===== config.mk =====
export PLATFORM = ihp-sg13g2
export DESIGN_NAME = turn_timer_ctrl_flat
export DESIGN_NICKNAME = d
export VERILOG_FILES = /design/src/rtl/turn_timer_ctrl_if.sv /design/src/rtl/turn_timer_ctrl.sv /design/src/flat_wrapper.sv
export SDC_FILE = /design/constraint.sdc
export NUM_CORES = 1
export LEC_CHECK = 0
export BUFFER_PORTS_ARGS = -buffer_cell sg13g2_buf_1
export CAP_MARGIN = 20
export CELL_PAD_IN_SITES_DETAIL_PLACEMENT = 0
export CELL_PAD_IN_SITES_GLOBAL_PLACEMENT = 2
export CORE_ASPECT_RATIO = 0.9
export CORE_MARGIN = 18
export CORE_UTILIZATION = 41
export CTS_BUF_LIST = sg13g2_buf_4
export DETAILED_ROUTE_END_ITERATION = 8
export PLACE_DENSITY = 0.87
export SETUP_SLACK_MARGIN = 0.15
export SLEW_MARGIN = 30
export SYNTH_ARGS = -nofsm -noshare
export SYNTH_HDL_FRONTEND = slang
export SYNTH_SLANG_ARGS = --single-unit

===== constraint.sdc =====
create_clock -name clock -period 1.95 [get_ports clock]
set_input_delay 0.0975 -clock clock [delete_from_list [all_inputs] [get_ports clock]]
set_output_delay 0.0975 -clock clock [all_outputs]
set_load 0.1 [all_outputs]

===== src/rtl/turn_timer_ctrl_if.sv =====
// Bus between the game control FSM / display logic and the turn timer
// controller. The game side drives the strobes and load value (master);
// the timer drives the countdown and status flags back (slave).
interface turn_timer_ctrl_if #(
    parameter int CNT_W = 4
);
    logic             start;
    logic             stop;
    logic             guess;
    logic [CNT_W-1:0] load_val;
    logic [1:0]       speed_sel;
    logic [CNT_W-1:0] count;
    logic             tick;
    logic             running;
    logic             expired;
    logic             timeout;

    modport master (
        output start, stop, guess, load_val, speed_sel,
        input  count, tick, running, expired, timeout
    );

    modport slave (
        input  start, stop, guess, load_val, speed_sel,
        output count, tick, running, expired, timeout
    );
endinterface


===== src/rtl/turn_timer_ctrl.sv =====
// Hangman turn timer controller: sequences a rate divider and a one-digit
// countdown, handles start / pause-resume / guess-restart strobes and flags
// a timeout to the game FSM. All outputs are registered.
//
// Optional feature macro: TURN_TIMER_AUTO_RELOAD_EN
//   When defined, expiry reloads the countdown from load_val and keeps
//   running instead of entering DONE (a zero load_val still enters DONE).
module turn_timer_ctrl #(
    parameter int PERIOD_W    = 28,
    parameter int BASE_PERIOD = 50000000,
    parameter int CNT_W       = 4
) (
    input  logic              clock,
    input  logic              reset,
    turn_timer_ctrl_if.slave  tt
);

    typedef enum logic [1:0] {
        ST_IDLE  = 2'd0,
        ST_RUN   = 2'd1,
        ST_PAUSE = 2'd2,
        ST_DONE  = 2'd3
    } state_t;

    localparam logic [PERIOD_W-1:0] BASE_P = PERIOD_W'(BASE_PERIOD);
    localparam logic [PERIOD_W-1:0] P_ZERO = {PERIOD_W{1'b0}};
    localparam logic [PERIOD_W-1:0] P_ONE  = {{(PERIOD_W-1){1'b0}}, 1'b1};
    localparam logic [CNT_W-1:0]    C_ZERO = {CNT_W{1'b0}};
    localparam logic [CNT_W-1:0]    C_ONE  = {{(CNT_W-1){1'b0}}, 1'b1};

    state_t              state_r;
    state_t              state_next_s;
    logic [CNT_W-1:0]    count_r;
    logic [CNT_W-1:0]    count_next_s;
    logic [PERIOD_W-1:0] div_r;
    logic [PERIOD_W-1:0] div_next_s;
    logic [PERIOD_W-1:0] period_r;
    logic [PERIOD_W-1:0] period_next_s;
    logic                wrap_evt_s;
    logic                expire_evt_s;

    // Shared reload decision used by start and guess.
    state_t              load_state_s;
    logic [CNT_W-1:0]    load_count_s;
    logic                load_expire_s;

    logic                tick_s;
    logic                expired_s;
    logic                running_s;
    logic                timeout_s;
    logic                tick_r;
    logic                expired_r;
    logic                running_r;
    logic                timeout_r;

    // Reload outcome: a zero load value expires immediately into DONE.
    always_comb begin
        if (tt.load_val == C_ZERO) begin
            load_state_s  = ST_DONE;
            load_count_s  = C_ZERO;
            load_expire_s = 1'b1;
        end else begin
            load_state_s  = ST_RUN;
            load_count_s  = tt.load_val;
            load_expire_s = 1'b0;
        end
    end

    // Next-state and datapath: priority start > stop > guess > divider wrap.
    always_comb begin
        state_next_s  = state_r;
        count_next_s  = count_r;
        div_next_s    = div_r;
        period_next_s = period_r;
        wrap_evt_s    = 1'b0;
        expire_evt_s  = 1'b0;
        if (tt.start) begin
            // Start is honoured in every state and re-latches the speed.
            state_next_s  = load_state_s;
            count_next_s  = load_count_s;
            div_next_s    = P_ZERO;
            period_next_s = BASE_P >> tt.speed_sel;
            expire_evt_s  = load_expire_s;
        end else begin
            case (state_r)
                ST_IDLE: begin
                    state_next_s = ST_IDLE;
                end
                ST_RUN: begin
                    if (tt.stop) begin
                        // Freeze divider and count where they are.
                        state_next_s = ST_PAUSE;
                    end else if (tt.guess) begin
                        state_next_s = load_state_s;
                        count_next_s = load_count_s;
                        div_next_s   = P_ZERO;
                        expire_evt_s = load_expire_s;
                    end else if (div_r == (period_r - P_ONE)) begin
                        wrap_evt_s = 1'b1;
                        div_next_s = P_ZERO;
                        if (count_r <= C_ONE) begin
                            expire_evt_s = 1'b1;
`ifdef TURN_TIMER_AUTO_RELOAD_EN
                            state_next_s = load_state_s;
                            count_next_s = load_count_s;
`else
                            state_next_s = ST_DONE;
                            count_next_s = C_ZERO;
`endif
                        end else begin
                            count_next_s = count_r - C_ONE;
                        end
                    end else begin
                        div_next_s = div_r + P_ONE;
                    end
                end
                ST_PAUSE: begin
                    // Resume continues from the frozen divider value.
                    if (tt.stop) begin
                        state_next_s = ST_RUN;
                    end else begin
                        state_next_s = ST_PAUSE;
                    end
                end
                ST_DONE: begin
                    count_next_s = C_ZERO;
                end
                default: begin
                    state_next_s = ST_IDLE;
                    count_next_s = C_ZERO;
                    div_next_s   = P_ZERO;
                end
            endcase
        end
    end

    // Output decode from the upcoming state so flags line up with the state.
    always_comb begin
        tick_s    = wrap_evt_s;
        expired_s = expire_evt_s;
        running_s = (state_next_s == ST_RUN);
        timeout_s = (state_next_s == ST_DONE);
    end

    // State, datapath and output registers with synchronous reset.
    always_ff @(posedge clock) begin
        if (reset) begin
            state_r   <= ST_IDLE;
            count_r   <= C_ZERO;
            div_r     <= P_ZERO;
            period_r  <= BASE_P;
            tick_r    <= 1'b0;
            expired_r <= 1'b0;
            running_r <= 1'b0;
            timeout_r <= 1'b0;
        end else begin
            state_r   <= state_next_s;
            count_r   <= count_next_s;
            div_r     <= div_next_s;
            period_r  <= period_next_s;
            tick_r    <= tick_s;
            expired_r <= expired_s;
            running_r <= running_s;
            timeout_r <= timeout_s;
        end
    end

    assign tt.count   = count_r;
    assign tt.tick    = tick_r;
    assign tt.expired = expired_r;
    assign tt.running = running_r;
    assign tt.timeout = timeout_r;

endmodule

===== src/flat_wrapper.sv =====
// flat-port wrapper written by rule: the top's interface ports become plain ports
module turn_timer_ctrl_flat 
#(
    parameter int PERIOD_W    = 28,
    parameter int BASE_PERIOD = 50000000,
    parameter int CNT_W       = 4
)
  (clock, reset, tt_start, tt_stop, tt_guess, tt_load_val, tt_speed_sel, tt_count, tt_tick, tt_running, tt_expired, tt_timeout);
  turn_timer_ctrl_if #(.CNT_W(CNT_W)) tt_i ();
  input  logic clock;
  input  logic reset;
  input wire logic [$bits(tt_i.start)-1:0] tt_start;
  input wire logic [$bits(tt_i.stop)-1:0] tt_stop;
  input wire logic [$bits(tt_i.guess)-1:0] tt_guess;
  input wire logic [$bits(tt_i.load_val)-1:0] tt_load_val;
  input wire logic [$bits(tt_i.speed_sel)-1:0] tt_speed_sel;
  output wire logic [$bits(tt_i.count)-1:0] tt_count;
  output wire logic [$bits(tt_i.tick)-1:0] tt_tick;
  output wire logic [$bits(tt_i.running)-1:0] tt_running;
  output wire logic [$bits(tt_i.expired)-1:0] tt_expired;
  output wire logic [$bits(tt_i.timeout)-1:0] tt_timeout;
  assign tt_i.start = tt_start;
  assign tt_i.stop = tt_stop;
  assign tt_i.guess = tt_guess;
  assign tt_i.load_val = tt_load_val;
  assign tt_i.speed_sel = tt_speed_sel;
  assign tt_count = tt_i.count;
  assign tt_tick = tt_i.tick;
  assign tt_running = tt_i.running;
  assign tt_expired = tt_i.expired;
  assign tt_timeout = tt_i.timeout;
  turn_timer_ctrl #(.PERIOD_W(PERIOD_W), .BASE_PERIOD(BASE_PERIOD), .CNT_W(CNT_W)) u_core (.clock(clock), .reset(reset), .tt(tt_i));
endmodule

Word-level counts from Yosys, hierarchy flattened --
Cells that the tools add are included.
Operators by class: bitwise logic cells 2, shifts and indexed selects 1, multiplexer cells 25, $lt $le $gt $ge 1, equality and inequality tests 8, reductions and logical operators 7, add/subtract/negate cells 3
Operators by type and width (count):
- 28-bit 2-to-1 mux | 2
- 28-bit by 1-bit adder with 28-bit output (second input constant) | 1
- 28-bit == test | 1
- 26-bit by 2-bit right shift with 28-bit output (first input constant) | 1
- 28-bit by 1-bit subtractor with 28-bit output (second input constant) | 1
- 4-bit 2-to-1 mux | 6
- 2-bit 2-to-1 mux | 7
- 1-bit 2-to-1 mux | 8
- 4-bit case mux with 2 select lines | 1
- 2-bit == test (second input constant) | 3
- 2-bit case mux with 3 select lines | 1
- 5-bit OR reduction | 1
- 2-bit by 1-bit == test with 1-bit output (second input constant) | 2
- 4-bit by 1-bit <= comparator with 1-bit output (second input constant) | 1
- 4-bit logical NOT | 1
- 4-bit by 3-bit inequality test with 1-bit output (second input constant) | 1
- 4-bit by 1-bit subtractor with 4-bit output (second input constant) | 1
- 3-bit inequality test (second input constant) | 1
- 3-bit AND reduction | 1
- 3-bit nonzero test | 1
- 2-bit logical NOT | 1
- 1-bit NOT | 2
- 2-bit AND reduction | 1
- 2-bit OR reduction | 1
Storage, ports and cells: bits of input ports 11, bits in registers 66

Longest topological paths before layout --
Gate-level depths: netlist (run 1).
depth after elaboration 8, mapped depth 9, depth with buffers taken out 7

Worst setup path before layout (run 1) --
OpenSTA, ideal clock, no wires.
path kind flip-flop to flip-flop, start reg u_core.div_r[9], end reg u_core.div_r[27], data arrival time 1.366 ns, path slack 0.466 ns, library setup time 0.118 ns, data required time 1.832 ns, stages on the path, launching flop included 8, cell sequence dfrbpq_1 -> and2_2 -> nand4_1 -> nor4_2 -> nand3_1 -> nor4_2 -> nand2_1 -> mux2_1
On the way: word-level cells in the longest chain between the ends 3, elaborated cells between the ends (all ways) 4, classes of those cells 1 x add/sub; 1 x eq/ne; 2 x mux
Ends and longest elaborated chain:
- from (decl) | line turn_timer_ctrl.sv:35 | logic [PERIOD_W-1:0] div_r;
- from (signal assigned) | line turn_timer_ctrl.sv:159 | div_r <= div_next_s;
- 28-bit by 1-bit adder with 28-bit output / 28-bit == test (equally long branches) | line turn_timer_ctrl.sv:114, turn_timer_ctrl.sv:98
- 28-bit 2-to-1 mux * | line turn_timer_ctrl.sv:98 | end else if (div_r == (period_r - P_ONE)) begin
- 28-bit 2-to-1 mux * | line turn_timer_ctrl.sv:93 | end else if (tt.guess) begin
Mark *: on every way between the ends. The rest lies on a longest branch, timed or not. A chain may end at the register's enable or synchronous reset.

Worst setup path in the final report (run 1) --
start reg u_core.period_r[5], end reg u_core.div_r[18]
On the way: word-level cells in the longest chain between the ends 4
Ends and longest elaborated chain:
- from (decl) | line turn_timer_ctrl.sv:37 | logic [PERIOD_W-1:0] period_r;
- from (signal assigned) | line turn_timer_ctrl.sv:160 | period_r <= period_next_s;
- 28-bit by 1-bit subtractor with 28-bit output | line turn_timer_ctrl.sv:98
- 28-bit == test | line turn_timer_ctrl.sv:98
- 28-bit 2-to-1 mux | line turn_timer_ctrl.sv:98
- 28-bit 2-to-1 mux | line turn_timer_ctrl.sv:93
Every way passes these cells.

==> results of run 1 <==
-- tightest hold or removal path: stages --
cell and delay (ps):
buf_1 70, nand3_1 70, a21oi_1 60
-- per-stage QoR --
stage / instance area [um2] / power [W] / cells / util [%] / hold slack (ps)
floorplan: 5657 / 0.001523 / 397 / - / 164.3
finish: 6098 / 0.001965 / 446 / 48.21 / 95.70
global placement: 5831 / 0.001567 / 421 / 46.10 / 299.9
global route: 6098 / 0.002038 / 446 / 48.21 / 99.46
detailed placement: 5831 / 0.001568 / 421 / 46.10 / 305.8
CTS: 6022 / 0.001975 / 439 / 47.60 / 91.01
-- cell type report --
type / count / area [um2] / share of cell area (%)
Clock inverter: 7 / 38.10 / 0.6248
Clock buffer: 9 / 130.6 / 2.142
Tie cell: 49 / 355.6 / 5.832
Inverter: 13 / 70.76 / 1.160
Multi-Input combinational cell: 277 / 2749 / 45.08
Timing Repair Buffer: 42 / 353.8 / 5.802
Sequential cell: 49 / 2400 / 39.36
-- metal layers --
layer	GRT usage, %	part of all wire (%)	wire (um)	vias to the layer above
Metal3	10.83	46	4535	19
Metal1	-	-	-	1399
Metal5	0	0	0	-
Metal2	15.12	53	5183	1106
Metal4	0	1.1	112	0
-- worst min-delay path by stage --
stage | to | slack (ps) | start | cells past startpoint
after floorplan | u_core.state_r[0]$_SDFF_PP0_ | 160 | reset | 1
after global placement | u_core.div_r[14]$_SDFFE_PP0P_ | 300 | u_core.div_r[14]$_SDFFE_PP0P_ | 2
after detailed placement | u_core.div_r[14]$_SDFFE_PP0P_ | 310 | u_core.div_r[14]$_SDFFE_PP0P_ | 2
after CTS | u_core.period_r[9]$_SDFFE_PP0P_ | 90 | tt_speed_sel[0] | 3
after global routing | u_core.period_r[9]$_SDFFE_PP0P_ | 100 | tt_speed_sel[0] | 3
final | u_core.period_r[9]$_SDFFE_PP0P_ | 100 | tt_speed_sel[0] | 3
-- sequential cells by signal, summed over array words and instances (netlist names) --
signal and count:
u_core.period_r 11, u_core.tt.tick 1, u_core.div_r 28, u_core.tt.count 4, u_core.tt.expired 1, u_core.tt.running 1, u_core.state_r 2, u_core.tt.timeout 1
-- cell families after synthesis --
kind of cell | share of synthesized area (%)
AND/OR/NAND/NOR | 30.76
AO/OA/AOI/OAI | 12.95
flip-flops | 45.22
XOR/XNOR | 6.015
buffers and inverters | 2.871
multiplexers | 2.051
other | 0.1367
-- timing repair --
action | CTS | global route
pin swaps | 1 | 4
setup buffers | 2 | 7
gates cloned | 0 | 0
setup endpoints to repair | 1 | 15
endpoints found under the hold margin | 0 | 0
-- power groups by stage --
stage / clock network [W] / registers [W] / logic, W
2_1_floorplan: 0 / 0.00143 / 0.0000930
3_3_place_gp: 0 / 0.00141 / 0.000161
3_5_place_dp: 0 / 0.00141 / 0.000161
4_1_cts: 0.000426 / 0.00139 / 0.000162
5_1_grt: 0.000463 / 0.00139 / 0.000186
6_report: 0.000410 / 0.00139 / 0.000167
-- placed cells by master, fill, tap and decap left out, types with 2 or more instances in the layout --
| cell | instances |
|---|---|
| dfrbpq_1 | 49 |
| tiehi | 49 |
| nand2_1 | 43 |
| nor2_1 | 38 |
| buf_1 | 37 |
| a21oi_1 | 32 |
| inv_1 | 20 |
| nand3_1 | 17 |
| o21ai_1 | 16 |
| xor2_1 | 13 |
| nor3_1 | 11 |
| nor2b_1 | 11 |
| buf_4 | 11 |
| and2_1 | 10 |
| nor4_1 | 9 |
| nand4_1 | 9 |
| xnor2_1 | 9 |
| nand2b_1 | 8 |
| a221oi_1 | 8 |
| a21o_1 | 7 |
| or2_1 | 6 |
| mux2_1 | 6 |
| or3_1 | 5 |
| nand3b_1 | 5 |
| a22oi_1 | 3 |
| and3_1 | 2 |
| nor4_2 | 2 |
| buf_8 | 2 |
==> impl_results.md, run 1 <==
* Clock Sinks at 49
* Fin Setup TNS at 0 ps
* Hold_buf cts at 0
* Initial antenna violation count at 0
* Minimum clock period at 1663 ps
* First-pass GRT wire length at 16110 um
* Sequential share of the synthesized area at 45.22%
* Die ar. at 22450 um2
* DRT iter0 DRCs at 121
* Worst-skew pair later-pin latency at 240 ps
* Post-synthesis cell area at 5309 um2
* Pin count of the biggest net entering global routing at 9
* Filler cells at 791
* Crit-path max cell delay at 270 ps
* Sequential power share at 70.6%
* Maxcap violations at 0
* Synth cell count leaders: 49 x dfrbpq_1, 43 x nand2_1, 38 x nor2_1
* Most used cell, CP: buf_1
* Share of post-route cells with drive strength above 1 at 4.933%
* Switch share at 18.26%
* Nets@finish at 452
* CP bufs+invs at 3
* Clock skew at 5.873 ps
* Critical path cell sequence: nor2_2, buf_1, a21oi_1, mux2_1, nor4_1, buf_1, a21oi_2, buf_1, a21oi_1, o21ai_1
* Sw power at 0.0003587 W
* R2R Path Start: u_core.period_r[5]$_SDFFE_PP0P_
* Vias in the first global route at 2625
* Post-DP HPWL at 7748 um
* Clk pwr share at 20.9%
* Outcome: finished clean
* Relative slew slack at 83.19%
* Endpoints failing hold at 0
* Final setup violation count at 0
* DRC at 0
* Placer Congestion at 0.4521
* # port buffers at 18
* Most numerous cell in the Yosys netlist: dfrbpq_1
* DRT antenna net count at 0
* Vias per cell at 5.659
* Drt first pass iters at 4
* N_taps at 0
* Synthesis-stage register bit count at 49
* Final WS setup at 287.5 ps
* Worst Tran Pin Value at 421.6 ps
* Synth Instances at 349
* Die H at 144.0 um
* WL final at 9831 um
* Maximum fanout along the worst path at 7
* Achievable Freq at 601.5 MHz
* ANT cells at 0
* P&R area growth vs syn at 14.87%
* WS Path Type: reg -> reg
* Critical path endpoint category: register
* Max-slew violation count at 0
* H-tree levels at 3
* VDD IR-drop max at 0.002860 V
* Area leader, netlist: dfrbpq_1
* Gate power share at 8.5%
* Static leakage at 422.7 nW
* Worst path slowest cell: dfrbpq_1
* Reg clk slew, reported paths at 50 ps
* Ports at 19
* Drt wl/cell at 22.04 um
* CTS Buf Count at 9
* WP data arrival at 1790 ps
* Pre-CTS setup slack at 136.9 ps
* Mean post-synth cell area at 15.21 um2
* CP top delay family: buffers and inverters
* Critical path depth at 10
* Clock tree buffer depth at 2
* RSZ-0062 raised after global routing: false
* Core Area at 12650 um2
* Synth area leaders: dfrbpq_1 45%, nand2_1 5.9%, a21oi_1 5.5%
* Initial core utilization at 41.97%
* R2R Path End: u_core.div_r[18]$_SDFFE_PP0P_
* Vias at 2524
* Max-fanout violation count at 0
* Row Count at 28
* Global route total overflow at 0
* Unique masters post-synth at 35
* R2r setup slk at 290 ps
* Critical Path End: u_core.div_r[18]$_SDFFE_PP0P_
* Post-synth top area share at 45.22%
* Yosys warns at 1
* Total Routing Usage GR at 6.359%
* Power per cell area at 322.2 nW/um2
* DIE WIDTH at 155.9 um
* Root Buffer: buf_4
* Top_reg_cell synth: dfrbpq_1
* CP startpoint kind: register
* Reg2reg path depth at 10
* Post-CTS Resized at 0
* Final period util at 85.26%
* CP required at 2080 ps
* Worst setup path start: u_core.period_r[5]$_SDFFE_PP0P_
* Internal at 0.001606 W
* Hold WC Path Type: in -> reg
* CTS tree: built
Power figures use the tool's default switching activity.
==> run 2: changes to the inputs <==
--- a/config.mk
+++ b/config.mk
@@ -14,7 +14,7 @@
 export CORE_UTILIZATION = 41
 export CTS_BUF_LIST = sg13g2_buf_4
 export DETAILED_ROUTE_END_ITERATION = 8
-export PLACE_DENSITY = 0.87
+export PLACE_DENSITY_LB_ADDON = 0.15
 export SETUP_SLACK_MARGIN = 0.15
 export SLEW_MARGIN = 30
 export SYNTH_ARGS = -nofsm -noshare
==> impl_results.md, run 2 (synthesis gave the netlist of run 1 again) <==
* Static leakage at 420.0 nW (-0.64%)
* Die ar. at 22450 um2 (unchanged)
* Initial antenna violation count at 0 (unchanged)
* Largest register by flop count: u_core.div_r
* Max FFs per register at 28 (unchanged)
* Worst setup path start: u_core.period_r[5]$_SDFFE_PP0P_
* Worst-skew pair later-pin latency at 240 ps (about the same)
* Root Buffer: buf_4
* Nets@finish at 449 (-0.66%)
* WP data arrival at 1790 ps (about the same)
* WS Path Type: reg -> reg
* WL final at 9952 um (+1.2%)
* Achievable Freq at 594.8 MHz (-1.1%)
* Total Routing Usage GR at 6.459% (+0.10 points)
* Maxcap violations at 0 (unchanged)
* Core Area at 12650 um2 (unchanged)
* CTS Buf Count at 9 (unchanged)
* Post-DP HPWL at 7901 um (+2.0%)
* Startpoint of the worst hold path: tt_speed_sel[0]
* Power per cell area at 323.7 nW/um2 (+0.46%)
* R2r setup slk at 270 ps (-20 ps)
* DIE WIDTH at 155.9 um (unchanged)
* Filler cells at 808 (+2.1%)
* Cells on Worst Hold Path at 3 (unchanged)
* ANT cells at 0 (unchanged)
* First-pass GRT wire length at 16110 um (about the same)
* R2R Path Start: u_core.period_r[5]$_SDFFE_PP0P_
* Drt wl/cell at 22.47 um (+1.9%)
* DRT iter0 DRCs at 155 (+28%)
* VDD IR-drop max at 0.007775 V (+170%)
* Relative slew slack at 83.14% (about the same)
* Internal at 0.001601 W (-0.31%)
* H-tree levels at 3 (unchanged)
* Global route total overflow at 0 (unchanged)
* Pin count of the biggest net entering global routing at 9 (unchanged)
* Max-slew violation count at 0 (unchanged)
* Minimum clock period at 1681 ps (+18.65 ps)
* N_taps at 0 (unchanged)
* Sw power at 0.0003599 W (+0.33%)
* Footprint of the multi-input gates at 2760 um2 (+0.40%)
* Sequential power share at 70.7% (about the same)
* Die H at 144.0 um (unchanged)
* Switch share at 18.35% (+0.096 points)
* Register area at 2400 um2 (unchanged)
* CP startpoint kind: register
* Total power at 0.001961 W (-0.19%)
* Final setup violation count at 0 (unchanged)
* Fin Setup TNS at 0 ps (unchanged)
* Hold WC Path Type: in -> reg
* Clock skew at 6.224 ps (+0.3507 ps)
* Critical path endpoint category: register
* Clock Sinks at 49 (unchanged)
* Final period util at 86.21% (+0.96 points)
* Gate power share at 8.2% (-0.3 points)
* CTS tree: built
* Ports at 19 (unchanged)
* Vias at 2538 (+0.55%)
* Vias per cell at 5.729 (+1.2%)
* DRT antenna net count at 0 (unchanged)
* WHS Endpoint: u_core.period_r[16]$_SDFFE_PP0P_
* Reg clk slew, reported paths at 50 ps (about the same)
* Initial core utilization at 41.97% (unchanged)
* Commonest non-fill, non-tap cells in the layout: 49 x dfrbpq_1, 49 x tiehi, 43 x nand2_1
* Outcome: finished clean
* Clock tree buffer depth at 2 (unchanged)
* Reg2reg path depth at 9 (-1)
* R2R Path End: u_core.div_r[21]$_SDFFE_PP0P_
* Endpoints failing hold at 0 (unchanged)
* Final WS setup at 268.8 ps (-18.65 ps)
* CP required at 2060 ps (-20 ps)
* Max-fanout violation count at 0 (unchanged)
* Placer Congestion at 0.4857 (+7.4%)
* # port buffers at 18 (unchanged)
* Worst Tran Pin Value at 422.9 ps (+1.235 ps)
* Share of post-route cells with drive strength above 1 at 5.192% (+0.26 points)
* P&R area growth vs syn at 14.11%
* Pre-CTS setup slack at 126.8 ps (-10.19 ps)
* DRC at 0 (unchanged)
* Clk pwr share at 21.1% (+0.2 points)
* RSZ-0062 raised after global routing: false
* Vias in the first global route at 2616 (-0.34%)
* Maximum fanout along the worst path at 8 (+1)
* Drt first pass iters at 4 (unchanged)
* Row Count at 28 (unchanged)
==> run 2: cell count changes in the layout (fill, tap and decap cells not counted) <==
cell    change
nor4_2      +1
nor4_1      -1
buf_2       +2
buf_8       -2
buf_1       -3
==> run 2: stage by stage <==
step                area [um2]  instances  util (%)  hold slack, ps
floorplan                 5657        397         -           164.3
global placement          5802        419     45.87           305.9
detailed placement        5802        419     45.87           307.6
CTS                       5993        437     47.38           90.62
global route              6058        443     47.89           97.70
finish                    6058        443     47.89           102.0
==> run 2: layout make-up <==
| type | instances | share of cell area (%) |
|---|---|---|
| clock inverter | 7 | 0.6289 |
| multi-input combinational | 277 | 45.55 |
| clock buffer | 9 | 2.156 |
| sequential | 49 | 39.62 |
| inverter | 13 | 1.168 |
| timing repair buffer | 39 | 5.002 |
| tie | 49 | 5.870 |
==> run 2: critical path: stages, from the launching register on <==
cell and delay, ps:
dfrbpq_1 250, nor2_2 140, mux2_1 190, a221oi_1 180, a221oi_1 160, buf_1 120
a21oi_2 180, buf_1 170, a21oi_1 90, o21ai_1 80
==> run 2: repair_timing <==
action                     in CTS  in global routing
setup endpoints to repair       1                 19
hold buffers                    0                  0
pin swaps                       1                  4
resized for setup               0                  2
setup buffers                   2                  6
==> run 2: how the worst max path moves through the flow <==
stage	endpoint	slack, ps	cells past startpoint
after floorplan	u_core.div_r[27]$_SDFFE_PP0P_	470	7
after global placement	u_core.div_r[27]$_SDFFE_PP0P_	120	7
after detailed placement	u_core.div_r[27]$_SDFFE_PP0P_	130	7
after CTS	u_core.div_r[14]$_SDFFE_PP0P_	180	7
after global routing	u_core.div_r[27]$_SDFFE_PP0P_	120	8
final	u_core.div_r[21]$_SDFFE_PP0P_	270	9
==> run 2: power groups by stage <==
| stage | Combinational (W) | Clock [W] | Sequential, W |
|---|---|---|---|
| after floorplan | 0.0000930 | 0 | 0.00143 |
| after global placement | 0.000159 | 0 | 0.00141 |
| after detailed placement | 0.000159 | 0 | 0.00141 |
| after CTS | 0.000160 | 0.000436 | 0.00139 |
| after global routing | 0.000179 | 0.000480 | 0.00139 |
| final | 0.000161 | 0.000413 | 0.00139 |
==> run 2: metal layers <==
layer	vias to the layer above	global-route usage, %	share of wire (%)	wire length, um
Metal1	1390	-	-	-
Metal2	1113	15.71	52	5172
Metal3	35	10.60	46	4590
Metal4	0	0.1895	1.9	188
Metal5	-	0	0	0
==> run 3: changes to the inputs <==
--- a/config.mk
+++ b/config.mk
@@ -14,6 +14,7 @@
 export CORE_UTILIZATION = 41
 export CTS_BUF_LIST = sg13g2_buf_4
 export DETAILED_ROUTE_END_ITERATION = 8
+export GPL_TIMING_DRIVEN = 0
 export PLACE_DENSITY_LB_ADDON = 0.15
 export SETUP_SLACK_MARGIN = 0.15
 export SLEW_MARGIN = 30
==> impl_results.md, run 3 (synthesis gave the netlist of run 1 again) <==
* Outcome: finished clean
* Crit-path max cell delay at 290 ps (+40 ps)
* Nets@finish at 470 (+4.7%)
* Worst Tran Pin Value at 421.1 ps (-1.705 ps)
* ANT cells at 0 (unchanged)
* CTS Buf Count at 9 (unchanged)
* Final setup violation count at 0 (unchanged)
* CP required at 2080 ps (+20 ps)
* Hold_buf cts at 0 (unchanged)
* # port buffers at 18 (unchanged)
* DRT antenna net count at 0 (unchanged)
* Max FFs per register at 28 (unchanged)
* Vias at 2643 (+4.1%)
* Clock skew at 7.663 ps (+1.439 ps)
* Minimum clock period at 1705 ps (+23.37 ps)
* Ports at 19 (unchanged)
* Most common cell after layout, fill and taps aside: tiehi
* Root Buffer: buf_4
* CP bufs+invs at 3 (+1)
* Core Area at 12650 um2 (unchanged)
* Critical path depth at 10 (+1)
* Vias in the first global route at 2720 (+4.0%)
* Initial antenna violation count at 0 (unchanged)
* Cells on Worst Hold Path at 3 (unchanged)
* First-pass GRT wire length at 16620 um (+3.1%)
* Placer Congestion at 0.4702 (-3.2%)
* Hold WC Path Type: in -> reg
* Clock Sinks at 49 (unchanged)
* Drt first pass iters at 4 (unchanged)
* Row Count at 28 (unchanged)
* Total Routing Usage GR at 6.621% (+0.16 points)
* Largest register by flop count: u_core.div_r
* WL final at 10350 um (+4.0%)
* Post-DP HPWL at 7855 um (-0.58%)
* Critical path endpoint category: register
* WP data arrival at 1830 ps (+40 ps)
* Drt wl/cell at 22.31 um (-0.70%)
* N_taps at 0 (unchanged)
* Die ar. at 22450 um2 (unchanged)
* P&R area growth vs syn at 19.21%
* Maxcap violations at 0 (unchanged)
* Endpoints failing hold at 0 (unchanged)
* Achievable Freq at 586.7 MHz (-1.4%)
* R2r setup slk at 250 ps (-20 ps)
* RSZ-0062 raised after global routing: false
* Die H at 144.0 um (unchanged)
* Pin count of the biggest net entering global routing at 9 (unchanged)
* Power per cell area at 313.5 nW/um2 (-3.1%)
* CTS tree: built
* Worst-skew pair later-pin latency at 240 ps (about the same)
* Final core occ at 50.03% (+2.1 points)
* DRT iter0 DRCs at 169 (+9.0%)
* Worst path slowest cell: nor4_1
* Max-slew violation count at 0 (unchanged)
* CP top delay family: simple AND/OR/NAND/NOR gates
* Vias per cell at 5.696 (-0.58%)
* DIE WIDTH at 155.9 um (unchanged)
* Critical path cell sequence: buf_4, nor2_2, buf_1, a21oi_1, mux2_1, nor4_1, nand3_1, a221oi_1, buf_2, and2_1
* Reg clk slew, reported paths at 50 ps (about the same)
* Clock tree buffer depth at 2 (unchanged)
* Final period util at 87.41% (+1.2 points)
* Share of post-route cells with drive strength above 1 at 8.621% (+3.4 points)
* Hold Slack at 92.28 ps (-9.727 ps)
* Global route total overflow at 0 (unchanged)
* Maximum fanout along the worst path at 8 (unchanged)
* CP startpoint kind: register
* Commonest non-fill, non-tap cells in the layout: 49 x tiehi, 47 x dfrbpq_1, 44 x buf_1
* Relative slew slack at 83.20% (about the same)
* WS Path Type: reg -> reg
* Initial core utilization at 41.97% (unchanged)
* DRC at 0 (unchanged)
* Max-fanout violation count at 0 (unchanged)
* VDD IR-drop max at 0.003322 V (-57%)
* H-tree levels at 3 (unchanged)
* Reg2reg path depth at 10 (+1)
* Static leakage at 408.6 nW (-2.7%)
## run 3: changes by cell type in the layout (fill, tap and decap cells not counted), sizes merged
cell	previous run	this run
buf	48	69
## run 3: worst register-to-register path, stage delays in order (launching register included)
cell	delay, ps
dfrbpq_2	200
buf_4	120
nor2_2	60
buf_1	80
a21oi_1	90
mux2_1	210
nor4_1	290
nand3_1	190
a221oi_1	160
buf_2	120
and2_1	80
## run 3: final cells by class
class | instances | area (um2)
Clock buffer | 9 | 130.6
Inverter | 13 | 70.76
Fill cell | 795 | 6321
Sequential cell | 49 | 2404
Tie cell | 49 | 355.6
Buffer | 9 | 81.65
Multi-Input combinational cell | 277 | 2794
Timing Repair Buffer | 51 | 453.6
Clock inverter | 7 | 38.10
## run 3: routing by layer
| metal | vias up | wire length, um | share of wire (%) | global-route usage [%] |
|---|---|---|---|---|
| Metal3 | 25 | 4788 | 46 | 11.27 |
| Metal1 | 1437 | - | - | - |
| Metal4 | 0 | 110 | 1.1 | 0.06317 |
| Metal5 | - | 0 | 0 | 0 |
| Metal2 | 1181 | 5452 | 53 | 15.69 |
## run 3: per-stage QoR
stage	cells	TNS, ps	cell area [um2]	power, W	setup slack, ps
floorplan	397	0	5657	0.001523	465.9
global placement	415	0	5788	0.001564	55.38
detailed placement	425	-2608	5861	0.001568	-196.8
CTS	453	0	6156	0.001994	151.8
global route	464	0	6329	0.002067	97.71
finish	464	0	6329	0.001984	245.5
## run 3: worst paths after layout
kind | startpoint | endpoint
worst max register to register | u_core.period_r[9]$_SDFFE_PP0P_ | u_core.state_r[1]$_SDFF_PP0_
worst min-delay path | tt_speed_sel[1] | u_core.period_r[10]$_SDFFE_PP0P_
worst max-delay path | u_core.period_r[9]$_SDFFE_PP0P_ | u_core.state_r[1]$_SDFF_PP0_
worst min register to register | u_core.div_r[20]$_SDFFE_PP0P_ | u_core.div_r[20]$_SDFFE_PP0P_
## run 3: what timing repair did
action | in CTS | in global routing
setup buffers | 12 | 11
gates resized for setup | 8 | 13
pin swaps | 6 | 10
setup endpoints to repair | 21 | 28
## run 3: power breakdown
group          internal (W)  total (W)  switching [W]
Sequential          0.00137    0.00139      0.0000173
Clock              0.000181   0.000420       0.000239
Combinational     0.0000610   0.000177       0.000116
